This design was run with modified .lib files in place of the original ASAP7 PDK's. Gate delays, capacitances and power were changed (see the excerpt below), so these are not the results of the original ASAP7. The PDK's .lef, .gds and wire RC files are unchanged.

===== src/rtl/fpu_pkg.sv =====
// rtl/fpu_pkg.sv - shared defaults and stage record for the FP pipeline controller
package fpu_pkg;

    localparam int FLEN            = 32;
    localparam int XLEN            = 32;
    localparam int NUM_FPU_REGS    = 32;
    localparam int FPU_PIPE_STAGES = 4;
    localparam int FPU_ID_WIDTH    = 4;
    localparam int FPU_REG_AW      = $clog2(NUM_FPU_REGS);
    localparam int FPU_NUM_SRCS    = 3;

    // One pipeline slot at the default widths
    typedef struct packed {
        logic                    valid;
        logic [FPU_ID_WIDTH-1:0] id;
        logic [FPU_REG_AW-1:0]   rd;
        logic                    to_xreg;
        logic [FLEN-1:0]         data;
    } fpu_stage_t;

endpackage


===== src/rtl/fpu_pipe_ctrl_if.sv =====
// rtl/fpu_pipe_ctrl_if.sv - issue and result handshake bundle for fpu_pipe_ctrl
interface fpu_pipe_ctrl_if #(
    parameter int X_ID_WIDTH = fpu_pkg::FPU_ID_WIDTH,
    parameter int NUM_REGS   = fpu_pkg::NUM_FPU_REGS,
    parameter int FLEN       = fpu_pkg::FLEN
);
    localparam int RW = $clog2(NUM_REGS);
    localparam int NS = fpu_pkg::FPU_NUM_SRCS;

    logic                  issue_valid;
    logic                  issue_ready;
    logic [X_ID_WIDTH-1:0] issue_id;
    logic [RW-1:0]         issue_rd;
    logic [NS*RW-1:0]      issue_rs;
    logic [NS-1:0]         issue_rs_used;
    logic                  issue_to_xreg;
    logic [FLEN-1:0]       issue_data;

    logic                  res_valid;
    logic                  res_ready;
    logic [X_ID_WIDTH-1:0] res_id;
    logic [RW-1:0]         res_rd;
    logic                  res_to_xreg;
    logic [FLEN-1:0]       res_data;

    modport master (
        output issue_valid, issue_id, issue_rd, issue_rs, issue_rs_used,
               issue_to_xreg, issue_data, res_ready,
        input  issue_ready, res_valid, res_id, res_rd, res_to_xreg, res_data
    );

    modport slave (
        input  issue_valid, issue_id, issue_rd, issue_rs, issue_rs_used,
               issue_to_xreg, issue_data, res_ready,
        output issue_ready, res_valid, res_id, res_rd, res_to_xreg, res_data
    );

endinterface


===== src/rtl/fpu_scoreboard.sv =====
// rtl/fpu_scoreboard.sv - pending FP destination bits with RAW/WAW hazard check
module fpu_scoreboard #(
    parameter int NUM_REGS = fpu_pkg::NUM_FPU_REGS,
    parameter int NS       = fpu_pkg::FPU_NUM_SRCS,
    localparam int RW      = $clog2(NUM_REGS)
) (
    input  logic                ck,
    input  logic                rst,
    input  logic                clr_all,
    input  logic                set_en,
    input  logic [RW-1:0]       set_idx,
    input  logic                clr_en,
    input  logic [RW-1:0]       clr_idx,
    input  logic [NS*RW-1:0]    rs,
    input  logic [NS-1:0]       rs_used,
    input  logic [RW-1:0]       rd,
    input  logic                rd_check,
    output logic                hazard,
    output logic [NUM_REGS-1:0] pending
);

    logic [NUM_REGS-1:0] pending_q;
    logic [NUM_REGS-1:0] pending_d;

    // Next mask: retire clears, issue sets; WAW stalls keep the two indices distinct
    always_comb begin
        pending_d = pending_q;
        if (clr_en) pending_d[clr_idx] = 1'b0;
        if (set_en) pending_d[set_idx] = 1'b1;
        if (clr_all) pending_d = '0;
    end

    // Hazard looks only at the registered mask, so a same-cycle retire does not bypass
    always_comb begin
        hazard = 1'b0;
        for (int k = 0; k < NS; k++) begin
            if (rs_used[k] && pending_q[rs[k*RW +: RW]]) hazard = 1'b1;
        end
        if (rd_check && pending_q[rd]) hazard = 1'b1;
    end

    // Mask register
    always_ff @(posedge ck) begin
        if (!rst) pending_q <= '0;
        else      pending_q <= pending_d;
    end

    assign pending = pending_q;

endmodule


===== src/rtl/fpu_pipe_ctrl.sv =====
// rtl/fpu_pipe_ctrl.sv - in-order issue/retire pipeline with destination scoreboard
module fpu_pipe_ctrl #(
    parameter int PIPELINE_STAGES = fpu_pkg::FPU_PIPE_STAGES,
    parameter int NUM_REGS        = fpu_pkg::NUM_FPU_REGS,
    parameter int X_ID_WIDTH      = fpu_pkg::FPU_ID_WIDTH,
    parameter int FLEN            = fpu_pkg::FLEN
) (
    input  logic                                 ck,
    input  logic                                 rst,
    input  logic                                 flush,
    fpu_pipe_ctrl_if.slave                       bus,
    output logic [NUM_REGS-1:0]                  pending_mask,
    output logic [$clog2(PIPELINE_STAGES+1)-1:0] occupancy,
    output logic                                 busy
);
    import fpu_pkg::*;

    localparam int RW    = $clog2(NUM_REGS);
    localparam int OCC_W = $clog2(PIPELINE_STAGES + 1);
    localparam int LAST  = PIPELINE_STAGES - 1;
    localparam logic [OCC_W-1:0] OCC_ONE = OCC_W'(1);
    localparam logic [OCC_W-1:0] OCC_MAX = OCC_W'(PIPELINE_STAGES);

    typedef struct packed {
        logic                  valid;
        logic [X_ID_WIDTH-1:0] id;
        logic [RW-1:0]         rd;
        logic                  to_xreg;
        logic [FLEN-1:0]       data;
    } stage_t;

    stage_t [PIPELINE_STAGES-1:0] stage_q;
    stage_t [PIPELINE_STAGES-1:0] stage_d;
    logic   [OCC_W-1:0]           occupancy_q;
    logic   [OCC_W-1:0]           occupancy_d;
    logic   [PIPELINE_STAGES-1:0] ready_in;
    logic                         hazard;
    logic                         issue_fire;
    logic                         retire;

    // A stage can take new content when empty or when its own content leaves
    always_comb begin
        ready_in[LAST] = !stage_q[LAST].valid || bus.res_ready;
        for (int i = PIPELINE_STAGES - 2; i >= 0; i--) begin
            ready_in[i] = !stage_q[i].valid || ready_in[i+1];
        end
    end

    // Issue handshake and retire detection
    always_comb begin
        bus.issue_ready = rst && !flush && !hazard && ready_in[0];
        issue_fire      = bus.issue_valid && bus.issue_ready;
        retire          = stage_q[LAST].valid && bus.res_ready;
    end

    // Bubble-collapsing shift; flush empties every slot
    always_comb begin
        stage_d = stage_q;
        if (ready_in[0]) begin
            stage_d[0] = '0;
            if (issue_fire) begin
                stage_d[0].valid   = 1'b1;
                stage_d[0].id      = bus.issue_id;
                stage_d[0].rd      = bus.issue_rd;
                stage_d[0].to_xreg = bus.issue_to_xreg;
                stage_d[0].data    = bus.issue_data;
            end
        end
        for (int i = 1; i < PIPELINE_STAGES; i++) begin
            if (ready_in[i]) stage_d[i] = stage_q[i-1];
        end
        if (flush) stage_d = '0;
    end

    // In-flight count: simultaneous accept and retire cancel
    always_comb begin
        occupancy_d = occupancy_q;
        if (issue_fire && !retire)      occupancy_d = occupancy_q + OCC_ONE;
        else if (!issue_fire && retire) occupancy_d = occupancy_q - OCC_ONE;
        if (flush) occupancy_d = '0;
    end

    // Pipeline and counter registers
    always_ff @(posedge ck) begin
        if (!rst) begin
            stage_q     <= '0;
            occupancy_q <= '0;
        end else begin
            stage_q     <= stage_d;
            occupancy_q <= occupancy_d;
        end
    end

    fpu_scoreboard #(.NUM_REGS(NUM_REGS), .NS(FPU_NUM_SRCS)) u_scoreboard (
        .ck       (ck),
        .rst      (rst),
        .clr_all  (flush),
        .set_en   (issue_fire && !bus.issue_to_xreg),
        .set_idx  (bus.issue_rd),
        .clr_en   (retire && !stage_q[LAST].to_xreg),
        .clr_idx  (stage_q[LAST].rd),
        .rs       (bus.issue_rs),
        .rs_used  (bus.issue_rs_used),
        .rd       (bus.issue_rd),
        .rd_check (!bus.issue_to_xreg),
        .hazard   (hazard),
        .pending  (pending_mask)
    );

    assign bus.res_valid   = stage_q[LAST].valid;
    assign bus.res_id      = stage_q[LAST].id;
    assign bus.res_rd      = stage_q[LAST].rd;
    assign bus.res_to_xreg = stage_q[LAST].to_xreg;
    assign bus.res_data    = stage_q[LAST].data;
    assign occupancy       = occupancy_q;
    assign busy            = (occupancy_q != '0);

    occupancy_bound: assert property (@(posedge ck) disable iff (!rst) occupancy_q <= OCC_MAX);

endmodule


===== src/flat_wrapper.sv =====
// flat-port wrapper written by rule: the top's interface ports become plain ports
module fpu_pipe_ctrl_flat import fpu_pkg::*;
#(
    parameter int PIPELINE_STAGES = fpu_pkg::FPU_PIPE_STAGES,
    parameter int NUM_REGS        = fpu_pkg::NUM_FPU_REGS,
    parameter int X_ID_WIDTH      = fpu_pkg::FPU_ID_WIDTH,
    parameter int FLEN            = fpu_pkg::FLEN
)
  (ck, rst, flush, pending_mask, occupancy, busy, bus_issue_valid, bus_issue_id, bus_issue_rd, bus_issue_rs, bus_issue_rs_used, bus_issue_to_xreg, bus_issue_data, bus_res_ready, bus_issue_ready, bus_res_valid, bus_res_id, bus_res_rd, bus_res_to_xreg, bus_res_data);
  fpu_pipe_ctrl_if #(.X_ID_WIDTH(X_ID_WIDTH), .NUM_REGS(NUM_REGS), .FLEN(FLEN)) bus_i ();
  input  logic ck;
  input  logic rst;
  input  logic flush;
  output logic [NUM_REGS-1:0] pending_mask;
  output logic [$clog2(PIPELINE_STAGES+1)-1:0] occupancy;
  output logic busy;
  input wire logic [$bits(bus_i.issue_valid)-1:0] bus_issue_valid;
  input wire logic [$bits(bus_i.issue_id)-1:0] bus_issue_id;
  input wire logic [$bits(bus_i.issue_rd)-1:0] bus_issue_rd;
  input wire logic [$bits(bus_i.issue_rs)-1:0] bus_issue_rs;
  input wire logic [$bits(bus_i.issue_rs_used)-1:0] bus_issue_rs_used;
  input wire logic [$bits(bus_i.issue_to_xreg)-1:0] bus_issue_to_xreg;
  input wire logic [$bits(bus_i.issue_data)-1:0] bus_issue_data;
  input wire logic [$bits(bus_i.res_ready)-1:0] bus_res_ready;
  output wire logic [$bits(bus_i.issue_ready)-1:0] bus_issue_ready;
  output wire logic [$bits(bus_i.res_valid)-1:0] bus_res_valid;
  output wire logic [$bits(bus_i.res_id)-1:0] bus_res_id;
  output wire logic [$bits(bus_i.res_rd)-1:0] bus_res_rd;
  output wire logic [$bits(bus_i.res_to_xreg)-1:0] bus_res_to_xreg;
  output wire logic [$bits(bus_i.res_data)-1:0] bus_res_data;
  assign bus_i.issue_valid = bus_issue_valid;
  assign bus_i.issue_id = bus_issue_id;
  assign bus_i.issue_rd = bus_issue_rd;
  assign bus_i.issue_rs = bus_issue_rs;
  assign bus_i.issue_rs_used = bus_issue_rs_used;
  assign bus_i.issue_to_xreg = bus_issue_to_xreg;
  assign bus_i.issue_data = bus_issue_data;
  assign bus_i.res_ready = bus_res_ready;
  assign bus_issue_ready = bus_i.issue_ready;
  assign bus_res_valid = bus_i.res_valid;
  assign bus_res_id = bus_i.res_id;
  assign bus_res_rd = bus_i.res_rd;
  assign bus_res_to_xreg = bus_i.res_to_xreg;
  assign bus_res_data = bus_i.res_data;
  fpu_pipe_ctrl #(.PIPELINE_STAGES(PIPELINE_STAGES), .NUM_REGS(NUM_REGS), .X_ID_WIDTH(X_ID_WIDTH), .FLEN(FLEN)) u_core (.ck(ck), .rst(rst), .flush(flush), .bus(bus_i), .pending_mask(pending_mask), .occupancy(occupancy), .busy(busy));
endmodule

===== config.mk =====
export PLATFORM = asap7
export DESIGN_NAME = fpu_pipe_ctrl_flat
export DESIGN_NICKNAME = d
export VERILOG_FILES = /design/src/rtl/fpu_pkg.sv /design/src/rtl/fpu_pipe_ctrl_if.sv /design/src/rtl/fpu_scoreboard.sv /design/src/rtl/fpu_pipe_ctrl.sv /design/src/flat_wrapper.sv
export SDC_FILE = /design/constraint.sdc
export NUM_CORES = 1
export LEC_CHECK = 0
export ABC_AREA = 0
export BC_NLDM_LIB_FILES = /design/modified/asap7sc7p5t_AO_RVT_FF_nldm_211120.lib /design/modified/asap7sc7p5t_INVBUF_RVT_FF_nldm_220122.lib /design/modified/asap7sc7p5t_OA_RVT_FF_nldm_211120.lib /design/modified/asap7sc7p5t_SIMPLE_RVT_FF_nldm_211120.lib /design/modified/asap7sc7p5t_SEQ_RVT_FF_nldm_220123.lib
export BUFFER_PORTS_ARGS = -buffer_cell BUFx4_ASAP7_75t_R
export CAP_MARGIN = 20
export CORE_MARGIN = 1
export CORE_UTILIZATION = 52
export CORNER = BC
export CTS_CLUSTER_DIAMETER = 15
export CTS_CLUSTER_SIZE = 30
export DETAILED_ROUTE_END_ITERATION = 8
export PLACE_DENSITY = 0.74
export SYNTH_ARGS = -nofsm -noshare
export SYNTH_HDL_FRONTEND = slang
export SYNTH_HIERARCHICAL = 1
export SYNTH_MINIMUM_KEEP_SIZE = 0
export SYNTH_SLANG_ARGS = --single-unit
export TNS_END_PERCENT = 1

===== constraint.sdc =====
# times in ps, capacitances in fF
create_clock -name ck -period 520 [get_ports ck]
set_clock_uncertainty 15 [all_clocks]
set_input_delay 52 -clock ck [delete_from_list [all_inputs] [get_ports ck]]
set_output_delay 52 -clock ck [all_outputs]
set_load 0.5 [all_outputs]

===== asap7_excerpts/config.mk =====
# Excerpt of asap7/config.mk
# The design's config.mk overrides what is set with ?=.
export DONT_USE_CELLS          = *x1p*_ASAP7* *xp*_ASAP7*
export DONT_USE_CELLS          += SDF* ICG*
export IO_PLACER_H             ?= M4
export IO_PLACER_V             ?= M5
export MIN_ROUTING_LAYER       ?= M2
export MIN_CLK_ROUTING_LAYER   ?= M4
export MAX_ROUTING_LAYER       ?= M7

===== asap7_excerpts/tech.lef =====
# Excerpt of asap7/lef/asap7_tech_1x_201209.lef
LAYER M1
  TYPE ROUTING ;
  DIRECTION VERTICAL ;
  PITCH 0.036 ;
  WIDTH 0.018 ;
END M1
LAYER M2
  TYPE ROUTING ;
  DIRECTION HORIZONTAL ;
  WIDTH 0.018 ;
  PITCH 0.045 0.036 ;
END M2
LAYER M3
  TYPE ROUTING ;
  DIRECTION VERTICAL ;
  PITCH 0.036 ;
  WIDTH 0.018 ;
END M3
LAYER M4
  TYPE ROUTING ;
  DIRECTION HORIZONTAL ;
  PITCH 0.048 ;
  WIDTH 0.024 ;
END M4
LAYER M5
  TYPE ROUTING ;
  DIRECTION VERTICAL ;
  PITCH 0.048 ;
  WIDTH 0.024 ;
END M5
LAYER M6
  TYPE ROUTING ;
  DIRECTION HORIZONTAL ;
  PITCH 0.064 ;
  WIDTH 0.032 ;
END M6
LAYER M7
  TYPE ROUTING ;
  DIRECTION VERTICAL ;
  PITCH 0.064 ;
  WIDTH 0.032 ;
  TYPE ROUTING ;
  DIRECTION VERTICAL ;
END M7
# Excerpt of asap7/lef/asap7sc7p5t_28_R_1x_220121a.lef
SITE asap7sc7p5t
  CLASS CORE ;
  SIZE 0.054 BY 0.270 ;
END asap7sc7p5t

===== asap7_excerpts/setRC.tcl =====
# Excerpt of asap7/setRC.tcl
# Resistance in kohm and capacitance in fF, per um of wire. Final timing uses extracted values instead.
set_layer_rc -layer M2 -resistance 4.62311E-02 -capacitance 1.84542E-01
set_layer_rc -layer M3 -resistance 3.63251E-02 -capacitance 1.53955E-01
set_layer_rc -layer M4 -resistance 2.03083E-02 -capacitance 1.89434E-01
set_layer_rc -layer M5 -resistance 1.93005E-02 -capacitance 1.71593E-01
set_layer_rc -layer M6 -resistance 1.18619E-02 -capacitance 1.76146E-01
set_layer_rc -layer M7 -resistance 1.25311E-02 -capacitance 1.47030E-01
set_wire_rc -signal -resistance 3.23151E-02 -capacitance 1.73323E-01
set_wire_rc -clock -resistance 5.13971E-02 -capacitance 1.44549E-01

===== asap7_excerpts/modified/cells.lib =====
/* modified .lib: these are not the original PDK's values */
/* Excerpt of the modified library that the flow read. It holds, for a selection of cell families,
   the type with the most total area after synthesis. It also covers part of the worst setup path
   after layout. Some of that path's arcs have their delay table, with only the index points near
   the path's slews and loads. Of an arc's conditions, only those that set its delay on the path are
   kept. The other tables are samples, cut to their first index points. Units and nominal
   conditions, the same in each file, are given once. Everything else is left out. */
/* /design/modified/asap7sc7p5t_AO_RVT_FF_nldm_211120.lib (modified) */
library (asap7sc7p5t_AO_RVT_FF_nldm_211120) {
  delay_model : table_lookup;
  capacitive_load_unit (1,ff);
  leakage_power_unit : "1pW";
  time_unit : "1ps";
  voltage_unit : "1V";
  nom_voltage : 0.77;
  lu_table_template (delay_template_7x7_x1) {
    variable_1 : input_net_transition;
    variable_2 : total_output_net_capacitance;
  }
  cell (AO21x1_ASAP7_75t_R) {
    area : 0.08748;
    pin (Y) {
      direction : output;
      function : "(A1 * A2) + (B)";
      timing () {
        related_pin : "A1";
        timing_sense : positive_unate;
        timing_type : combinational;
        cell_fall (delay_template_7x7_x1) {
          index_1 ("20, 40, 80");
          index_2 ("0.72, 1.44");
          values ( \
            "22.5373, 25.2001", \
            "27.6295, 30.3521", \
            "34.9269, 37.8258" \
          );
        }
      }
    }
    pin (A1) {
      direction : input;
      capacitance : 0.694409;
    }
    pin (A2) {
      direction : input;
      capacitance : 0.710274;
    }
    pin (B) {
      direction : input;
      capacitance : 0.710599;
    }
  }
  cell (AO22x1_ASAP7_75t_R) {
    area : 0.13122;
    leakage_power () {
      value : 73.3152;
    }
    pin (Y) {
      direction : output;
      function : "(A1 * A2) + (B1 * B2)";
    }
    pin (A1) {
      direction : input;
      capacitance : 0.464936;
    }
    pin (A2) {
      direction : input;
      capacitance : 0.505224;
    }
    pin (B1) {
      direction : input;
      capacitance : 0.492224;
    }
    pin (B2) {
      direction : input;
      capacitance : 0.522064;
    }
  }
}
/* /design/modified/asap7sc7p5t_INVBUF_RVT_FF_nldm_220122.lib (modified) */
library (asap7sc7p5t_INVBUF_RVT_FF_nldm_211120) {
  lu_table_template (delay_template_7x7_x1) {
    variable_1 : input_net_transition;
    variable_2 : total_output_net_capacitance;
  }
  cell (BUFx2_ASAP7_75t_R) {
    area : 0.0729;
    leakage_power () {
      value : 48.708;
    }
    pin (Y) {
      direction : output;
      function : "A";
    }
    pin (A) {
      direction : input;
      capacitance : 0.582812;
    }
  }
  cell (BUFx4_ASAP7_75t_R) {
    area : 0.10206;
    pin (Y) {
      direction : output;
      function : "A";
      timing () {
        related_pin : "A";
        timing_sense : positive_unate;
        timing_type : combinational;
        cell_rise (delay_template_7x7_x1) {
          index_1 ("10, 20");
          index_2 ("2.88, 5.76, 11.52");
          values ( \
            "24.3661, 27.7801, 33.4535", \
            "28.2617, 31.5681, 37.1746" \
          );
        }
      }
    }
    pin (A) {
      direction : input;
      capacitance : 0.587786;
    }
  }
  cell (INVx1_ASAP7_75t_R) {
    area : 0.04374;
    leakage_power () {
      value : 27.0714;
    }
    pin (Y) {
      direction : output;
      function : "!A";
      timing () {
        related_pin : "A";
        timing_sense : negative_unate;
        timing_type : combinational;
        cell_rise (delay_template_7x7_x1) {
          index_1 ("10, 20");
          index_2 ("0.72, 1.44");
          values ( \
            "8.46473, 11.2287", \
            "11.1185, 14.7899" \
          );
        }
      }
    }
    pin (A) {
      direction : input;
      capacitance : 0.55381;
    }
  }
}
/* /design/modified/asap7sc7p5t_OA_RVT_FF_nldm_211120.lib (modified) */
library (asap7sc7p5t_OA_RVT_FF_nldm_211120) {
  lu_table_template (delay_template_7x7_x1) {
    variable_1 : input_net_transition;
    variable_2 : total_output_net_capacitance;
  }
  power_lut_template (power_template_7x7_x1) {
    variable_1 : input_transition_time;
    variable_2 : total_output_net_capacitance;
  }
  cell (OA211x2_ASAP7_75t_R) {
    area : 0.11664;
    leakage_power () {
      value : 113.166;
    }
    pin (Y) {
      direction : output;
      function : "(A1 * B * C) + (A2 * B * C)";
      timing () {
        related_pin : "B";
        timing_sense : positive_unate;
        timing_type : combinational;
        when : "(A1 * A2 * C)";
        cell_fall (delay_template_7x7_x1) {
          index_1 ("5, 10");
          index_2 ("1.44, 2.88");
          values ( \
            "31.4522, 34.9933", \
            "33.4, 36.937" \
          );
        }
      }
      internal_power () {
        related_pin : "C";
        when : "(!A1 * A2 * B)";
        rise_power (power_template_7x7_x1) {
          index_1 ("5, 10, 20");
          index_2 ("1.44, 2.88");
          values ( \
            "0.249127, 0.25564", \
            "0.246817, 0.253109", \
            "0.243949, 0.249265" \
          );
        }
      }
    }
    pin (A1) {
      direction : input;
      capacitance : 0.524931;
    }
    pin (A2) {
      direction : input;
      capacitance : 0.553306;
    }
    pin (B) {
      direction : input;
      capacitance : 0.423906;
    }
    pin (C) {
      direction : input;
      capacitance : 0.433843;
    }
  }
}
/* /design/modified/asap7sc7p5t_SIMPLE_RVT_FF_nldm_211120.lib (modified) */
library (asap7sc7p5t_SIMPLE_RVT_FF_nldm_250407) {
  lu_table_template (delay_template_7x7) {
    variable_1 : input_net_transition;
    variable_2 : total_output_net_capacitance;
  }
  power_lut_template (power_template_7x7) {
    variable_1 : input_transition_time;
    variable_2 : total_output_net_capacitance;
  }
  cell (AND2x2_ASAP7_75t_R) {
    area : 0.08748;
    cell_leakage_power : 84.9922;
    leakage_power () {
      value : 84.9922;
    }
    pin (Y) {
      direction : output;
      function : "(A * B)";
      timing () {
        related_pin : "A";
        timing_sense : positive_unate;
        timing_type : combinational;
        cell_rise (delay_template_7x7) {
          index_1 ("5, 10, 20");
          index_2 ("1.44, 2.88");
          values ( \
            "16.419, 19.2304", \
            "17.5149, 20.3236", \
            "19.4708, 22.2944" \
          );
        }
      }
    }
    pin (A) {
      direction : input;
      capacitance : 0.599459;
    }
    pin (B) {
      direction : input;
      capacitance : 0.611632;
    }
  }
  cell (NAND2x1_ASAP7_75t_R) {
    area : 0.08748;
    cell_leakage_power : 46.0044;
    leakage_power () {
      value : 46.0044;
    }
    pin (Y) {
      direction : output;
      function : "(!A) + (!B)";
      timing () {
        related_pin : "A";
        timing_sense : negative_unate;
        timing_type : combinational;
        cell_rise (delay_template_7x7) {
          index_1 ("5, 10");
          index_2 ("0.72, 1.44, 2.88");
          values ( \
            "10.6243, 13.3674, 18.6995", \
            "12.8698, 15.6292, 20.9977" \
          );
        }
      }
      internal_power () {
        related_pin : "B";
        rise_power (power_template_7x7) {
          index_1 ("5, 10");
          index_2 ("0.72, 1.44");
          values ( \
            "0.196834, 0.215203", \
            "0.179524, 0.195461" \
          );
        }
      }
    }
    pin (A) {
      direction : input;
      capacitance : 0.981872;
    }
    pin (B) {
      direction : input;
      capacitance : 0.9833;
    }
  }
  cell (NOR2x1_ASAP7_75t_R) {
    area : 0.08748;
    cell_leakage_power : 31.1936;
    leakage_power () {
      value : 31.1936;
    }
    pin (Y) {
      direction : output;
      function : "(!A * !B)";
      timing () {
        related_pin : "A";
        timing_sense : negative_unate;
        timing_type : combinational;
        cell_rise (delay_template_7x7) {
          index_1 ("5, 10");
          index_2 ("0.72, 1.44, 2.88");
          values ( \
            "7.48223, 9.5654, 13.6398", \
            "8.8262, 10.9759, 15.0707" \
          );
        }
      }
    }
    pin (A) {
      direction : input;
      capacitance : 1.15481;
    }
    pin (B) {
      direction : input;
      capacitance : 1.17044;
    }
  }
  cell (OR3x1_ASAP7_75t_R) {
    area : 0.08748;
    cell_leakage_power : 61.8857;
    leakage_power () {
      value : 61.8857;
    }
    pin (Y) {
      direction : output;
      function : "(A) + (B) + (C)";
    }
    pin (A) {
      direction : input;
      capacitance : 0.745212;
    }
    pin (B) {
      direction : input;
      capacitance : 0.699033;
    }
    pin (C) {
      direction : input;
      capacitance : 0.736746;
    }
  }
  cell (OR4x1_ASAP7_75t_R) {
    area : 0.10206;
    pin (Y) {
      direction : output;
      function : "(A) + (B) + (C) + (D)";
      timing () {
        related_pin : "D";
        timing_sense : positive_unate;
        timing_type : combinational;
        cell_fall (delay_template_7x7) {
          index_1 ("10, 20");
          index_2 ("0.72, 1.44");
          values ( \
            "27.3233, 30.3139", \
            "28.8897, 31.8886" \
          );
        }
      }
    }
    pin (A) {
      direction : input;
      capacitance : 0.7489;
    }
    pin (B) {
      direction : input;
      capacitance : 0.699555;
    }
    pin (C) {
      direction : input;
      capacitance : 0.698061;
    }
    pin (D) {
      direction : input;
      capacitance : 0.718705;
    }
  }
  cell (XNOR2x2_ASAP7_75t_R) {
    area : 0.16038;
    cell_leakage_power : 97.25;
    leakage_power () {
      value : 97.25;
    }
    pin (Y) {
      direction : output;
      function : "(A * B) + (!A * !B)";
      timing () {
        related_pin : "A";
        timing_sense : non_unate;
        timing_type : combinational;
        cell_rise (delay_template_7x7) {
          index_1 ("5, 10, 20");
          index_2 ("1.44, 2.88");
          values ( \
            "17.0029, 18.8622", \
            "17.9504, 19.8141", \
            "19.6086, 21.4699" \
          );
        }
      }
    }
    pin (A) {
      direction : input;
      capacitance : 0.865792;
    }
    pin (B) {
      direction : input;
      capacitance : 0.811472;
    }
  }
}
/* /design/modified/asap7sc7p5t_SEQ_RVT_FF_nldm_220123.lib (modified) */
library (asap7sc7p5t_SEQ_RVT_FF_nldm_220123) {
  lu_table_template (delay_template_7x7) {
    variable_1 : input_net_transition;
    variable_2 : total_output_net_capacitance;
  }
  power_lut_template (passive_power_template_7x1) {
    variable_1 : input_transition_time;
  }
  cell (DFFHQNx1_ASAP7_75t_R) {
    area : 0.2916;
    leakage_power () {
      value : 144.67;
    }
    pin (QN) {
      direction : output;
      function : "IQN";
      timing () {
        related_pin : "CLK";
        timing_sense : non_unate;
        timing_type : rising_edge;
        cell_rise (delay_template_7x7) {
          index_1 ("10, 20, 40");
          index_2 ("1.44, 2.88, 5.76");
          values ( \
            "41.3227, 47.1573, 56.934", \
            "44.1108, 49.9376, 59.694", \
            "48.0825, 53.9073, 63.6625" \
          );
        }
      }
    }
    pin (CLK) {
      direction : input;
      capacitance : 0.464589;
      internal_power () {
        when : "(!D * !QN)";
        fall_power (passive_power_template_7x1) {
          index_1 ("5, 10, 20");
          values ( \
            "0.963518, 0.955741, 0.948819" \
          );
        }
      }
    }
    pin (D) {
      direction : input;
      capacitance : 0.553001;
    }
    ff (IQN,IQNN) {
      clocked_on : "CLK";
      next_state : "!D";
    }
  }
}

The following results are with the modified .lib, not the original.
# ---- After elaboration in Yosys (flattened, before gate mapping)
# Index checks and enable logic that the tools add are counted.
dict set report op_classes {
  n_bitwise 4
  reduce_logical 32
  order_cmp 7
  muxes 21
  addsub 2
}
# op n
set ops {}
lappend ops {{two-way mux 32 bit} 2}
lappend ops {{two-way mux 43 bit} 1}
lappend ops {{bitwise AND 32 bit} 1}
lappend ops {{inverter 32 bit} 1}
lappend ops {{bitwise OR 32 bit} 1}
lappend ops {{less-than comparator 5 x 6 -> 1 bit (second input constant)} 5}
lappend ops {{binary-select mux 1 bit (select 5 bit)} 4}
lappend ops {{logical AND 1 bit} 15}
lappend ops {{demux 1 bit (select 5 bit)} 2}
lappend ops {{>= comparator 5 x 1 -> 1 bit (second input constant)} 2}
lappend ops {{zero test 1 bit} 10}
lappend ops {{two-way mux 1 bit} 10}
lappend ops {{two-way mux 3 bit} 2}
lappend ops {{logical OR 1 bit} 4}
lappend ops {{adder 3 x 1 -> 3 bit (second input constant)} 1}
lappend ops {{nonzero test 3 bit} 1}
lappend ops {{subtractor 3 x 1 -> 3 bit (second input constant)} 1}
lappend ops {{nonzero test 2 bit} 1}
lappend ops {{OR reduction 2 bit} 1}
lappend ops {{inverter 1 bit} 1}
dict set report totals {
  elab_cells 88
  regBits 207
  in_bits 65
  output_inout_bits 80
}

# ---- Logic depth before layout (Yosys ltp)
dict set report logic_depth {
  word_depth 15
  depth_mapped 18
  depth_no_buf 14
}

# ---- Modules after synthesis
# The synthesis kept the hierarchy.
# module seq_area_each_um2 instances cells_per_inst area_each_um2
set modules_own_cells {}
lappend modules_own_cells {fpu_pipe_ctrl 51.030 1 817 104.670}
lappend modules_own_cells {fpu_scoreboard 9.331 1 437 45.038}

# ---- Worst setup path after synthesis
# OpenSTA, ideal clock, no wires.
dict set report synth_path {
  kind {input port to flip-flop}
  from {in bus_issue_rd[1]}
  to {reg u_core.u_scoreboard.pending_q[31], in the netlist u_core/u_scoreboard/pending[31]}
  path_stages 18
  t_arrival_ps 457.0
  slack_ps 31.8
  setup_ps 16.2
  t_required_ps 488.8
  n_path_buf 4
  path_cell_list {BUFx6f BUFx12f NOR2x2 AO21x1 AO222x2 OR4x1 OA211x2 OR4x1 INVx1 AND5x1 BUFx6f BUFx6f AND2x2 INVx1 OR3x1 INVx1 AND4x1 OA21x2}
}
dict set report synth_between {
  elab_chain_len 10
  elab_cells_between_ends 16
  classes_between {order compare: 2; mux: 6; bitwise: 1; reduce/logical: 7}
}
# item line_no
set synth_rtl {}
lappend synth_rtl {{start, declared} flat_wrapper.sv:19} ;# input wire logic [$bits(bus_i.issue_rd)-1:0] bus_issue_rd;
lappend synth_rtl {{binary-select mux 1 bit (select 5 bit)} fpu_scoreboard.sv:39} ;# if (rd_check && pending_q[rd]) hazard = 1'b1;
lappend synth_rtl {{two-way mux 1 bit (not written as such)} fpu_scoreboard.sv:39}
lappend synth_rtl {{logical AND 1 bit} fpu_scoreboard.sv:39}
lappend synth_rtl {{two-way mux 1 bit} fpu_scoreboard.sv:39}
lappend synth_rtl {{net u_core.hazard} fpu_pipe_ctrl.sv:37} ;# logic hazard;
lappend synth_rtl {{zero test 1 bit} fpu_pipe_ctrl.sv:51} ;# bus.issue_ready = rst && !flush && !hazard && ready_in[0];
lappend synth_rtl {{logical AND 1 bit (2 in series)} fpu_pipe_ctrl.sv:51}
lappend synth_rtl {{logical AND 1 bit} fpu_pipe_ctrl.sv:52} ;# issue_fire = bus.issue_valid && bus.issue_ready;
lappend synth_rtl {{logical AND 1 bit} fpu_pipe_ctrl.sv:98} ;# .set_en (issue_fire && !bus.issue_to_xreg),
lappend synth_rtl {{two-way mux 32 bit} fpu_scoreboard.sv:29} ;# if (set_en) pending_d[set_idx] = 1'b1;
lappend synth_rtl {{end signal, assigned} fpu_scoreboard.sv:45} ;# else pending_q <= pending_d;
lappend synth_rtl {{end, declared} fpu_scoreboard.sv:22} ;# logic [NUM_REGS-1:0] pending_q;
# The timed path passes the listed nets, and every way through them passes these cells. The select of a mux whose other input is x is not followed.
# A chain may end at the register's enable or synchronous reset.

# ---- Worst setup path in the final report
dict set report layout_path {
  from {reg u_core.u_scoreboard.pending_q[26], in the netlist u_core/u_scoreboard/pending[26]}
  to {out bus_issue_ready}
}
dict set report layout_between {
  elab_chain_len 10
  elab_cells_between_ends 19
  classes_between {mux: 12; reduce/logical: 7}
}
# item line_no
set layout_rtl {}
lappend layout_rtl {{binary-select mux 1 bit (select 5 bit)} fpu_scoreboard.sv:37} ;# if (rs_used[k] && pending_q[rs[k*RW +: RW]]) hazard = 1'b1;
lappend layout_rtl {{two-way mux 1 bit (not written as such)} fpu_scoreboard.sv:37}
lappend layout_rtl {{logical AND 1 bit} fpu_scoreboard.sv:37}
lappend layout_rtl {{two-way mux 1 bit (3 in series)} fpu_scoreboard.sv:37}
lappend layout_rtl {{two-way mux 1 bit (*)} fpu_scoreboard.sv:39}
lappend layout_rtl {{net u_core.hazard} fpu_pipe_ctrl.sv:37}
lappend layout_rtl {{zero test 1 bit (*)} fpu_pipe_ctrl.sv:51}
lappend layout_rtl {{logical AND 1 bit (*) (2 in series)} fpu_pipe_ctrl.sv:51}
lappend layout_rtl {{end, declared} flat_wrapper.sv:25} ;# output wire logic [$bits(bus_i.issue_ready)-1:0] bus_issue_ready;
# The timed path passes the listed nets; every way through them passes the cells marked *. The select of a mux whose other input is x is not followed.

# ---- Cells and area after synthesis, for the excerpt's cell types
# cell_type n area_um2
set synth_cell_usage {}
lappend synth_cell_usage {DFFHQNx1 207 60.361}
lappend synth_cell_usage {OA211x2 175 20.412}
lappend synth_cell_usage {NAND2x1 170 14.872}
lappend synth_cell_usage {INVx1 243 10.629}
lappend synth_cell_usage {BUFx2 104 7.582}
lappend synth_cell_usage {AO22x1 42 5.511}
lappend synth_cell_usage {AND2x2 58 5.074}
lappend synth_cell_usage {NOR2x1 58 5.074}
lappend synth_cell_usage {AO21x1 54 4.724}
lappend synth_cell_usage {OR3x1 29 2.537}
lappend synth_cell_usage {OR4x1 6 0.612}
lappend synth_cell_usage {XNOR2x2 2 0.321}
lappend synth_cell_usage {{other types (18)} 106 11.999}
lappend synth_cell_usage {{all cells} 1254 149.707}

# ---- Cell delays on the worst setup path of the routed design
# With extracted wires. A load is pins plus wire; the timer also models wire resistance, so a delay can differ from the table's value at that load.
dict set report layout_path_start {
  kind {flip-flop to output port}
  launch_clk_at_ps 84.1
}
# cell_type arc edges input_wire_delay_ps input_transition_ps load_cap_fF arc_delay_ps out_arrival_ps
set layout_arcs {}
lappend layout_arcs {DFFHQNx1 {CLK to QN} {rise to rise} 0.0 29.6 4.17 55.9 140.0}
lappend layout_arcs {INVx1 {A to Y} {rise to fall} 0.6 36.7 3.88 26.4 167.0}
lappend layout_arcs {AO21x1 {A1 to Y} {fall to fall} 0.6 35.9 0.83 27.0 194.5}
lappend layout_arcs {AO222x2 {A2 to Y} {fall to fall} 0.1 10.8 1.05 38.2 232.8}
lappend layout_arcs {OR4x1 {D to Y} {fall to fall} 0.2 12.2 0.62 27.2 260.2}
lappend layout_arcs {OA211x2 {B to Y} {fall to fall} 0.1 9.6 1.33 32.9 293.2}
lappend layout_arcs {OR4x1 {C to Y} {fall to fall} 0.3 13.3 3.10 35.6 329.1}
lappend layout_arcs {OR3x1 {A to Y} {fall to fall} 1.0 24.0 1.38 26.3 356.4}
lappend layout_arcs {INVx1 {A to Y} {fall to rise} 0.2 12.9 0.96 10.2 366.8}
lappend layout_arcs {BUFx4 {A to Y} {rise to rise} 0.1 12.1 0.72 22.6 389.5}
dict set report layout_path_end {
  t_arrival_ps 389.6
  t_required_ps 453.0
  slack_ps 63.4
}

The following results are with the modified .lib, not the original.
==> out/qor.txt <==
failing checks -> slew limit
worst setup path class -> flip-flop to output port
setup slack at placement -> 39.20 ps
critical path launch point -> u_core/u_scoreboard/pending[26]
hpwl dp -> 2086 um
Vias per Instance -> 7.170
Initial Utilization -> 52.91%
Die ar. -> 359.7 um2
slowest CP cell -> DFFHQNx1
hold crit path type -> input port to flip-flop
r2r worst-path depth -> 14
remaining antenna violation count -> 0
CTS max path bufs -> 3
Final Non-Filler Cells -> 1465
io pins -> 145
drt first pass iters -> 4
syn_area_per_cell -> 0.1194 um2
Post-Syn Instances -> 1254
first-pass GRT wire length -> 4687 um
pwr dens -> 7009 nW/um2
unrepaired setup endpoints after global routing -> false
WHS Endpoint -> u_core/stage_q[17]
max cap viols -> 0
Worst Tran Pin Value -> 425.3 ps
Antenna Cells -> 0
initial DRC count -> 369
CTS Sinks -> 207
Distinct cells, synth -> 30
cell area after synthesis -> 149.7 um2
gpl congestion -> 0.6172
global route overflow -> 0
most common cell after layout, fill and taps aside -> INVx1
vias -> 10500
H-tree depth -> 1
most frequent cells in the layout -> INVx1 (243), DFFHQNx1 (207), OA211x2 (175)
Synthesized Nets -> 1319
Hold Fails Final Rpt -> 0
FF-to-FF End -> u_core/u_scoreboard/pending[29]
ys flop type -> DFFHQNx1
Clk Latency, worst-skew pair -> 84 ps
Rel. slew slack -> -32.90%
Fillers -> 1460
worst setup margin -> 63.40 ps
P_leak -> 97.00 nW
Seq cells post-synth -> 207
worst r2r src -> u_core/u_scoreboard/pending[3]
total wire length -> 3008 um
area grow syn2layout -> 9.807%
CTS tree -> done
crit path max fanout -> 4
Setup TNS -> 0 ps
critical path buffer and inverter count -> 3
Post-DP Area -> 159.2 um2
R2R setup slack -> 68 ps
Peak VDD IR -> 0.002719 V
dpl cells -> 1409
largest net degree at the start of global routing -> 174
Die W -> 18.97 um
outcome -> finished with violations
crit-path cells -> INVx1, AO21x1, AO222x2, OR4x1, OA211x2, OR4x1, OR3x1, INVx1, BUFx4
port bufs -> 144
Die Ht -> 18.97 um
clock slew at reported path FFs -> 30 ps
Tmin final -> 456.6 ps
PostCTS Resize Cnt -> 0
post-route cell area -> 164.4 um2
CTS root buf -> BUFx4
drt drc -> 0
Core Region -> 282.9 um2
setup bufs post-CTS -> 0
Startpoint Class -> flip-flop
fin nets -> 1406
vias in the first global route -> 9324
Overall Global Routing Usage -> 9.900%
Total Power -> 1.152 mW
sequential share of the synthesized area -> 40.32%
Num CTS Buffers -> 10
routed len/inst -> 2.053 um
hold path depth -> 4
final worst path period share -> 87.81%
Worst Path Required -> 453 ps
asr flop ratio synth -> 0%
CP Data Arrival Time -> 390 ps
beginning of the worst hold path -> bus_issue_data[17]
Setup Viol. Count Final -> 0
Synthesis Warnings -> 34
Max Freq -> 2190 MHz
crit-path max cell delay -> 56 ps
CP endpoint kind -> output port
crit-path leading delay family -> compound AO/OA/AOI/OAI gates
layout cell share with drive strength beyond 1 -> 37.06%
row count -> 62
Max Slew Vio Count -> 103
==> how the worst max path moves through the flow <==
stage               cells after the start                              end  slack, ps
floorplan                              18  u_core/u_scoreboard/pending[31]         32
global placement                       15  u_core/u_scoreboard/pending[28]         42
detailed placement                     15  u_core/u_scoreboard/pending[29]         39
CTS                                     9                  bus_issue_ready         65
global route                            9                  bus_issue_ready         54
finish                                  9                  bus_issue_ready         63
==> cells by family (layout without fill, tap and decap cells) <==
| kind of cell | Yosys count | in the layout | share of synthesized area, % |
|---|---|---|---|
| buffers and inverters | 363 | 450 | 13.53 |
| AND/OR/NAND/NOR | 354 | 354 | 21.12 |
| AO/OA/AOI/OAI | 328 | 328 | 24.81 |
| flip-flops | 207 | 207 | 40.32 |
| XOR/XNOR | 2 | 2 | 0.2143 |
==> Yosys cell counts, types with 7 or more instances <==
cell type,number,area share [%]
INVx1,243,7.1
OA21x2,41,2.8
AND3x1,19,1.1
AO22x1,42,3.7
AO222x2,8,0.93
DFFHQNx1,207,40
OR3x1,29,1.7
AND2x2,58,3.4
NOR2x1,58,3.4
NAND2x1,170,9.9
BUFx2,104,5.1
AOI21x1,7,0.55
AO21x1,54,3.2
OA211x2,175,14
==> registers in the layout (all words and copies together) (netlist names) <==
| register | count |
|---|---|
| u_core/bus.res_data | 32 |
| u_core/bus.res_id | 4 |
| u_core/bus.res_rd | 5 |
| u_core/bus.res_to_xreg | 1 |
| u_core/bus.res_valid | 1 |
| u_core/occupancy | 3 |
| u_core/stage_q | 129 |
| u_core/u_scoreboard/pending | 32 |
==> per-layer routing <==
layer / up-vias / global-route usage [%] / wire length, um
M7: - / 0 / 0
M6: 0 / 0 / 0
M5: 0 / 2.580 / 128
M4: 127 / 2.219 / 268
M3: 635 / 19.67 / 1412
M2: 5521 / 23.79 / 1199
M1: 4221 / - / -
==> where the power goes <==
part / switching (mW) / internal (mW)
registers: 0.000945 / 0.789
clock network: 0.161 / 0.115
logic: 0.0408 / 0.0454
==> stage by stage <==
| stage | util (%) | hold WS (ps) |
|---|---|---|
| after floorplan | - | 30.10 |
| after detailed placement | 56.28 | 32.30 |
| after global placement | 56.28 | 31.67 |
| final | 58.10 | 3.326 |
| after global routing | 58.10 | 0.03775 |
| after CTS | 58.00 | 0.1758 |
==> tightest hold or removal path, delay by kind of cell <==
family / cells / cell delay [ps]
compound gates: 1 / 16
buf+inv: 2 / 34
simple gates: 1 / 14
==> area by class of cell <==
class                           count  area [um2]  area share [%]
Multi-Input combinational cell    684       69.21           42.10
Sequential cell                   207       60.36           36.72
Timing Repair Buffer              195       18.63           11.33
Inverter                          243       10.63           6.466
Tap cell                          124       3.616           2.200
Clock buffer                       12       1.939           1.180
==> what timing repair did <==
item                                   CTS  global route
endpoints found under the hold margin   44             4
hold buffers                            40             4
setup endpoints to repair                0             0
Note: power is estimated with default switching activity, not from simulation.
